$ cat config.mk
export PLATFORM = ihp-sg13g2
export DESIGN_NAME = lisa_alu_issue
export DESIGN_NICKNAME = d
export VERILOG_FILES = /design/src/rtl/lisa_alu_issue.sv
export SDC_FILE = /design/constraint.sdc
export NUM_CORES = 1
export LEC_CHECK = 0
export ABC_AREA = 0
export BUFFER_PORTS_ARGS = -buffer_cell sg13g2_buf_2
export CAP_MARGIN = 20
export CORE_MARGIN = 24
export CORE_UTILIZATION = 36
export CTS_CLUSTER_DIAMETER = 200
export DETAILED_ROUTE_END_ITERATION = 6
export PLACE_DENSITY_LB_ADDON = 0.3
export SYNTH_ARGS = -nofsm -noshare
export SYNTH_HDL_FRONTEND = slang
export SYNTH_SLANG_ARGS = --single-unit
export TNS_END_PERCENT = 20
$ cat constraint.sdc
create_clock -name clk -period 1.25 [get_ports clk]
set_input_delay 0.0625 -clock clk [delete_from_list [all_inputs] [get_ports clk]]
set_output_delay 0.0625 -clock clk [all_outputs]
set_load 0.03 [all_outputs]
$ cat src/rtl/lisa_alu_issue.sv
// Issue front end for the combinational integer ALU: registered operand drive plus a tagged response FIFO.
// Optional `LISA_ALU_MUL_MULTICYCLE_EN` holds MUL operands for MUL_CYCLES edges before capture.
module lisa_alu_issue #(
  parameter int unsigned RSP_DEPTH    = 2,
  parameter int unsigned TAG_W        = 4,
  parameter int unsigned MUL_CYCLES   = 3,
  parameter logic [4:0]  LLVM_UOP_ADD = 5'h00,
  parameter logic [4:0]  LLVM_UOP_SUB = 5'h01,
  parameter logic [4:0]  LLVM_UOP_MUL = 5'h02
) (
  input  logic             clk,
  input  logic             rst_n,
  input  logic             req_valid,
  output logic             req_ready,
  input  logic [4:0]       req_uop,
  input  logic [31:0]      req_a,
  input  logic [31:0]      req_b,
  input  logic [TAG_W-1:0] req_tag,
  output logic [4:0]       alu_uop,
  output logic [31:0]      alu_a,
  output logic [31:0]      alu_b,
  input  logic [31:0]      alu_y,
  output logic             rsp_valid,
  input  logic             rsp_ready,
  output logic [31:0]      rsp_data,
  output logic [TAG_W-1:0] rsp_tag,
  output logic             rsp_illegal,
  output logic             busy
);

  localparam int unsigned PW = $clog2(RSP_DEPTH);
  localparam int unsigned EW = 32 + TAG_W + 1;
  localparam logic [PW:0] DEPTH = RSP_DEPTH[PW:0];

`ifdef LISA_ALU_MUL_MULTICYCLE_EN
  localparam logic [3:0] MUL_LEN = 4'(MUL_CYCLES);
`else
  // MUL_CYCLES has no effect without the multicycle macro
  localparam logic [3:0] MUL_LEN = (MUL_CYCLES > 0) ? 4'd1 : 4'd1;
`endif

  typedef enum logic {S_IDLE, S_EXEC} state_t;

  state_t           state_q;
  logic [3:0]       cyc_q;
  logic [TAG_W-1:0] tag_q;
  logic             illegal_q;
  logic [4:0]       alu_uop_q;
  logic [31:0]      alu_a_q, alu_b_q;
  logic [EW-1:0]    mem_q [RSP_DEPTH];
  logic [PW-1:0]    rd_q, wr_q;
  logic [PW:0]      count_q, count_d;

  logic             accept, push, pop, legal;
  logic [3:0]       exec_len;
  logic [EW-1:0]    head;

  always_comb begin
    req_ready = rst_n && (state_q == S_IDLE) && (count_q < DEPTH);
    accept    = req_valid && req_ready;
    push      = (state_q == S_EXEC) && (cyc_q == 4'd1);
    rsp_valid = (count_q != '0);
    pop       = rsp_valid && rsp_ready;
    legal     = (req_uop == LLVM_UOP_ADD) || (req_uop == LLVM_UOP_SUB) ||
                (req_uop == LLVM_UOP_MUL);
    exec_len  = (req_uop == LLVM_UOP_MUL) ? MUL_LEN : 4'd1;
    count_d   = count_q;
    if (push && !pop) begin
      count_d = count_q + 1'b1;
    end else if (pop && !push) begin
      count_d = count_q - 1'b1;
    end
  end

  always_ff @(posedge clk) begin
    if (!rst_n) begin
      state_q   <= S_IDLE;
      cyc_q     <= '0;
      tag_q     <= '0;
      illegal_q <= 1'b0;
      alu_uop_q <= '0;
      alu_a_q   <= '0;
      alu_b_q   <= '0;
      rd_q      <= '0;
      wr_q      <= '0;
      count_q   <= '0;
      for (int unsigned i = 0; i < RSP_DEPTH; i++) begin
        mem_q[i] <= '0;
      end
    end else begin
      case (state_q)
        S_IDLE: begin
          if (accept) begin
            alu_uop_q <= req_uop;
            alu_a_q   <= req_a;
            alu_b_q   <= req_b;
            tag_q     <= req_tag;
            illegal_q <= !legal;
            cyc_q     <= exec_len;
            state_q   <= S_EXEC;
          end
        end
        S_EXEC: begin
          cyc_q <= cyc_q - 4'd1;
          if (push) begin
            state_q <= S_IDLE;
          end
        end
        default: state_q <= S_IDLE;
      endcase
      if (push) begin
        mem_q[wr_q] <= {alu_y, tag_q, illegal_q};
        wr_q        <= wr_q + 1'b1;
      end
      if (pop) begin
        rd_q <= rd_q + 1'b1;
      end
      count_q <= count_d;
    end
  end

  assign head        = mem_q[rd_q];
  assign rsp_data    = head[EW-1 -: 32];
  assign rsp_tag     = head[TAG_W:1];
  assign rsp_illegal = head[0];
  assign alu_uop     = alu_uop_q;
  assign alu_a       = alu_a_q;
  assign alu_b       = alu_b_q;
  assign busy        = (state_q == S_EXEC) || (count_q != '0);

endmodule

Word level (Yosys, flattened, before mapping) --
Memories as Yosys holds them, arrays and structs flattened. A register that Yosys moved wholly into a read port is not among the register bits. Index checks and enable logic that the tools add are counted.
Cells by class: bitwise logic cells 1, mux-type cells 16, order comparisons 1, reductions and logical operators 18, $add $sub $neg 5, equal/unequal tests 4
Operator list (number):
- 37-bit two-way mux | 1
- 37-bit OR reduction | 1
- 1-bit two-way mux | 10
- 4-bit case mux with 2 select lines | 1
- 1-bit logical AND | 7
- 5-bit by 1-bit equality test with 1-bit output (second input constant) | 1
- 5-bit by 2-bit equality test with 1-bit output (second input constant) | 1
- 5-bit logical NOT | 1
- 4-bit by 1-bit equality test with 1-bit output (second input constant) | 1
- 2-bit two-way mux | 2
- 4-bit two-way mux | 1
- 2-bit nonzero test | 2
- 4-bit by 1-bit subtractor with 4-bit output (second input constant) | 1
- 1-bit logical NOT | 3
- 1-bit logical OR | 3
- 1-bit adder (second input constant) | 2
- 2-bit by 1-bit adder with 2-bit output (second input constant) | 1
- 2-bit less-than comparator (second input constant) | 1
- 2-bit inequality test (second input constant) | 1
- 1-bit case mux with 2 select lines | 1
- 2-bit AND reduction | 1
- 2-bit by 1-bit subtractor with 2-bit output (second input constant) | 1
- 1-bit NOT | 1
Storage, ports and cells: input bits 109, output and inout bits 109, memories kept 1, memory bits (writable) 74, word-level logic and storage cells 56, flip-flop bits (word level) 83
Memory list:
- mem_q | words 2, width 37, read ports 1, clocked after memory_dff 1, wr ports 2, line 50 | logic [EW-1:0] mem_q [RSP_DEPTH];

Logic depth before layout (Yosys ltp) --
Gate-level depths: netlist (run 1).
depth in word-level cells 7, depth in mapped cells 8, depth with buffers taken out 5

Worst setup path before layout (run 1) --
OpenSTA, ideal clock, no wires.
path kind reg2reg, from register state_q, to memory mem_q[1][10] (netlist name), required time 1.128 ns, slack 0.268 ns, setup time 0.122 ns, arrival 0.860 ns, cell stages (with the launch flop) 9, cell sequence dfrbpq_1 buf_16 nor2b_2 nand4_1 buf_4 buf_16 buf_16 nand3_1 o21ai_1
RTL lines:
- start: declaration | line 44 | state_t state_q;
- start signal: assignment | line 77 | state_q <= S_IDLE;
- start signal: assignment | line 100 | state_q <= S_EXEC;
- start signal: assignment | line 106 | state_q <= S_IDLE;
- end: declaration | line 50

==> results of run 1 <==
## power breakdown
group / total [mW] / internal [mW] / switching (mW)
sequential: 7.10 / 7.04 / 0.0557
clock: 5.47 / 3.80 / 1.67
combinational: 0.991 / 0.468 / 0.523
total: 13.6 / 11.3 / 2.25
## kinds of logic after synthesis
kind of cell | after synthesis | synth area share
mux | 37 | 0.0500
other cells | 1 | 0.000541
flops | 158 | 0.577
buf+inv | 68 | 0.0890
simple gates | 295 | 0.176
compound gates | 156 | 0.106
xor+xnor | 2 | 0.00216
## worst max path at each step
stage | from | end | slack, ns | cells after the start
2_1_floorplan | state_q$_SDFF_PN0_ | mem_q[1][10]$_SDFFCE_PN0P_ | 0.27 | 8
3_3_place_gp | state_q$_SDFF_PN0_ | mem_q[0][6]$_SDFFCE_PN0P_ | 0.12 | 6
3_5_place_dp | state_q$_SDFF_PN0_ | mem_q[1][28]$_SDFFCE_PN0P_ | 0.07 | 7
4_1_cts | register | rsp_data[3] | 0.01 | 4
5_1_grt | state_q$_SDFF_PN0_ | mem_q[1][17]$_SDFFCE_PN0P_ | -0.03 | 6
6_report | register | rsp_illegal | 0.06 | 4
## final cells by class
| type | instances | share of cell area |
|---|---|---|
| repair buffers | 431 | 0.235 |
| clock buffers | 49 | 0.0772 |
| tie cells | 158 | 0.0588 |
| flip-flops and latches | 158 | 0.397 |
| inverters | 4 | 0.00112 |
| multi-input cells | 490 | 0.230 |
| clock inverters | 2 | 0.000558 |
## sequential cells by signal, indices dropped and copies added (netlist names), named ones only
| register | cells |
|---|---|
| mem_q | 74 |
| count_q | 2 |
| wr_q | 1 |
| rd_q | 1 |
| alu_a | 32 |
| tag_q | 4 |
| alu_uop | 5 |
| illegal_q | 1 |
| state_q | 1 |
| cyc_q | 4 |
| alu_b | 32 |
## routing by layer
metal   vias to the layer above  wire (microns)  GRT usage
Metal4                        0             406          0
Metal2                     2890           15800      0.163
Metal3                       58           15000      0.125
Metal5                        -               0          0
Metal1                     3541               -          -
## worst max-delay path: stages (launching register included)
cell and delay, ns:
dfrbpq_2 0.25, buf_8 0.11, buf_2 0.09, mux2_1 0.19
buf_2 0.13
## cell usage in the layout, fill, tap and decap left out, types with 5 or more instances in the layout
cell type      count
buf_16            16
o21ai_1           77
dlygate4sd3_1    106
nand2_1          186
buf_8             37
nand3_1           77
a21oi_1           78
mux2_1            37
nor2_1             6
nand2b_1           5
buf_1             89
tiehi            158
dfrbpq_1         157
buf_2            230
inv_1              6
## repair_timing
item | CTS | global route
pin swaps | 0 | 2
hold buffers | 106 | 0
endpoints found under the setup margin | 33 | 48
setup buffers | 4 | 3
hold endpoints to repair | 138 | 0
gates cloned | 0 | 0
gates resized for setup | 3 | 10
## through the flow
step | std cells | setup TNS, ns | setup WS (ns)
3_3_place_gp | 1127 | 0 | 0.122
6_report | 1292 | 0 | 0.0610
2_1_floorplan | 874 | 0 | 0.268
4_1_cts | 1289 | 0 | 0.0142
5_1_grt | 1292 | -0.0878 | -0.0274
3_5_place_dp | 1129 | 0 | 0.0723
==> impl_metrics.ini, run 1 <==
[run_status]
status = finished with violations
violations = fanout limit

[timing]
drv_fanout = 1
max_freq_ghz = 0.841
max-slew-margin-rel = 0.914
report.final.setup_viol = 0
drv_slew = 0
finalCritPeriodShare = 0.951
grt_setup_unrepaired = yes
fin_skew_ns = 0.0179
holdWs_ns = 0.0150
min_period_ns = 1.19
worstMarginPinSlew_ns = 0.216
hold_violations = 0

[worst_setup_path]
cp.arrival_ns = 1.13
crit_type = reg2out
required_ns = 1.19
regToRegSetupSlack_ns = 0.13
critical_path.max_fanout = 6
rr_worst_depth = 6
start_kind = register
reg2reg_from = state_q$_SDFF_PN0_
timing.rr.end = mem_q[1][17]$_SDFFCE_PN0P_
endpoint_kind = primary output

[run]
cap_violations = 0

[synthesis]
yosysWarnings = 1
synth_top_area_frac = 0.577
syn_area_per_cell_sq_um = 18.7
synth_commonest_cells = nand2_1, dfrbpq_1, a21oi_1
synth_ff_type = dfrbpq_1
ys_seq_area_frac = 0.577
synth_top_area_cell = dfrbpq_1
synth.distinct_cells = 30
synthMostInstantiatedCell = nand2_1
syn_inst = 717
netlist_area_sq_um = 13400
ys_ff_latch = 158
synthTopCellsByArea = dfrbpq_1, nand2_1, a21oi_1

[routing]
viasPerCell = 5.02
vias = 6489
drc = 0
dr.pass1.iters = 4
ant_nets = 0
drt-initial-drc-count = 272
wl_per_cell_microns = 24.1
totalWireLength_microns = 31100

[placement]
dp_hpwl_microns = 23500
port_buffers = 217
placed_cell_area_sq_um = 16200
gp_congestion = 0.574

[pwr]
total_power_mw = 13.6
peakVddDrop_mv = 11.9
power_density_nw_per_um2 = 695
leakage_nw = 1220

[floorplanning]
num_io_pins = 218
die_width_microns = 241
die_area_sq_um = 58100
core-area_sq_um = 36500
num_rows = 50
num_tap_cells = 0
die_h_microns = 241
initial_core_util = 0.368

[grt]
grt_pass1_wl_microns = 47400
antenna_found_initial = 0
grt_pass1_vias = 7028
grt_use_total = 0.0711
grt_overflow = 0
grt_max_degree = 17

[layout]
num-nets-final = 1401
drive_above_1_share = 0.224
fillers = 1957
regArea_sq_um = 7740
syn2layout_area_growth_pct = 45.3
final_util = 0.535
final_cell_area_sq_um = 19500
diodes = 0
multi_input_area_sq_um = 4480

[cts]
htreeDepth = 5
cts_tree = done
insertion_delay_ns = 0.38
clock-sinks = 158
cts_buffers = 49
ctsLongestPathBuffers = 3
ctsRootBufferMaster = buf_8
clk_pin_slew_worst_paths_ns = 0.03

[min_path]
hold_path_class = in2reg
worstHoldPathCells = 4
min_to = mem_q[0][13]$_SDFFCE_PN0P_
worstHoldStart = rst_n
Power figures use the tool's default switching activity.
==> run 2: changes to the inputs <==
--- a/config.mk
+++ b/config.mk
@@ -9,10 +9,11 @@
 export BUFFER_PORTS_ARGS = -buffer_cell sg13g2_buf_2
 export CAP_MARGIN = 20
 export CORE_MARGIN = 24
-export CORE_UTILIZATION = 36
+export CORE_UTILIZATION = 32
 export CTS_CLUSTER_DIAMETER = 200
 export DETAILED_ROUTE_END_ITERATION = 6
 export PLACE_DENSITY_LB_ADDON = 0.3
+export RECOVER_POWER = 25
 export SYNTH_ARGS = -nofsm -noshare
 export SYNTH_HDL_FRONTEND = slang
 export SYNTH_SLANG_ARGS = --single-unit
==> run 2 against run 1 <==
  * Largest power group unchanged
  * Routed wire length up 3.2%
  * Worst setup slack better by 0.038 ns
  * Flip-flop and latch count unchanged
  * Combinational power down 0.7%
  * Die area up 10%
  * The flow still finishes with violations (fanout limit)
==> impl_metrics.ini, run 2 (same netlist as run 1, synthesis figures left out) <==
[worst_setup_path]
endpoint_kind = primary output
crit_type = reg2out
cp.arrival_ns = 1.09
critical_path.max_fanout = 7
start_kind = register
regToRegSetupSlack_ns = 0.13
required_ns = 1.19

[layout]
multi_input_area_sq_um = 4480
largest_reg_flops = 74
fin_cells = 1280
most-common-layout-cells = nand2_1, buf_2, tiehi, dfrbpq_1, buf_1
layout_commonest_cell = nand2_1
diodes = 0
regArea_sq_um = 7740
syn2layout_area_growth_pct = 44.4
drive_above_1_share = 0.180
num-nets-final = 1389
final_util = 0.473
fillers = 2426
largest-register = mem_q

[routing]
drc = 0
dr.pass1.iters = 4
vias = 6481
totalWireLength_microns = 32100
drt-initial-drc-count = 297
ant_nets = 0
viasPerCell = 5.06
wl_per_cell_microns = 25.1

[pwr]
pwr-share-comb = 0.072
clock_power_share = 0.406
switchingPower_mw = 2.30
peakVddDrop_mv = 13.2
switching_share = 0.169
leakage_nw = 1480
power_frac_seq = 0.522
power_density_nw_per_um2 = 701
p_int_mw = 11.3

[floorplanning]
num_rows = 53
num_tap_cells = 0
die_width_microns = 253
num_io_pins = 218
core-area_sq_um = 41000
initial_core_util = 0.328
die_h_microns = 253
die_area_sq_um = 63900

[timing]
finalCritPeriodShare = 0.921
fin_skew_ns = 0.00471
grt_setup_unrepaired = yes
drv_slew = 0
max_freq_ghz = 0.869
worstMarginPinSlew_ns = 0.222
report.final.setup_viol = 0
min_period_ns = 1.15
max-slew-margin-rel = 0.911
hold_violations = 0
drv_fanout = 1

[grt]
grt_max_degree = 17
grt_overflow = 0
grt_use_total = 0.0661
grt_pass1_wl_microns = 49000
antenna_found_initial = 0
grt_pass1_vias = 7075

[cts]
clk_pin_slew_worst_paths_ns = 0.03
cts_tree = done
ctsRootBufferMaster = buf_8
htreeDepth = 5
insertion_delay_ns = 0.37
cts_buffers = 49
clock-sinks = 158
postCtsSetupBuffers = 0
ctsLongestPathBuffers = 3

[min_path]
hold_path_class = in2reg

[run]
cap_violations = 0

[placement]
gp_congestion = 0.576
port_buffers = 217
dp_hpwl_microns = 24100
dp.cells = 1123

[run_status]
violations = fanout limit
status = finished with violations
==> run 2: final cells by class <==
type | count | share of cell area
flip-flops and latches | 158 | 0.400
multi-input cells | 490 | 0.231
clock buffers | 49 | 0.0776
inverters | 4 | 0.00112
tie cells | 158 | 0.0592
repair buffers | 419 | 0.231
clock inverters | 2 | 0.000562
==> run 2: metrics by stage <==
step / power (mW) / setup TNS, ns / hold slack, ns / setup slack, ns / area [sq um]
after floorplan: 7.63 / 0 / 0.168 / 0.268 / 14600
after detailed placement: 7.93 / 0 / 0.231 / 0.102 / 16200
after global placement: 7.93 / 0 / 0.230 / 0.146 / 16200
after global routing: 14.1 / -0.00407 / 0.0516 / -0.00382 / 19400
after CTS: 13.7 / 0 / 0.0444 / 0.00531 / 19400
final: 13.6 / 0 / 0.0596 / 0.0992 / 19400
==> run 2: layer usage <==
metal   GRT usage  routed length [microns]  vias to the layer above
Metal3      0.113                    15200                       60
Metal1          -                        -                     3530
Metal5          0                        0                        -
Metal2      0.156                    16500                     2891
Metal4   0.000470                      373                        0
==> run 2: power groups by stage <==
stage | combinational (mW) | sequential (mW) | clock, mW
2_1_floorplan | 0.404 | 7.23 | 0
3_3_place_gp | 0.779 | 7.15 | 0
3_5_place_dp | 0.782 | 7.15 | 0
4_1_cts | 0.993 | 7.09 | 5.65
5_1_grt | 1.08 | 7.10 | 5.89
6_report | 0.984 | 7.09 | 5.51
==> run 2: final timing paths <==
check / from / end / cells past startpoint
worst max-delay path: register / rsp_data[13] / 4
worst min-delay path: req_valid / illegal_q$_SDFFE_PN0P_ / 4
worst max register to register: state_q$_SDFF_PN0_ / mem_q[0][30]$_SDFFCE_PN0P_ / 7
worst min register to register: mem_q[1][32]$_SDFFCE_PN0P_ / mem_q[1][32]$_SDFFCE_PN0P_ / 2
==> run 2: worst max-delay path, stage by stage, from the launching register on <==
cell and delay (ns):
dfrbpq_2 0.22, buf_8 0.11, buf_4 0.11, mux2_1 0.17, buf_2 0.12
==> run 2: timing repair <==
action                                  in CTS  in global routing
hold endpoints to repair                   142                  0
hold buffers                               106                  0
pin swaps                                    0                  1
endpoints found under the setup margin      31                 31
resized for setup                            5                 10
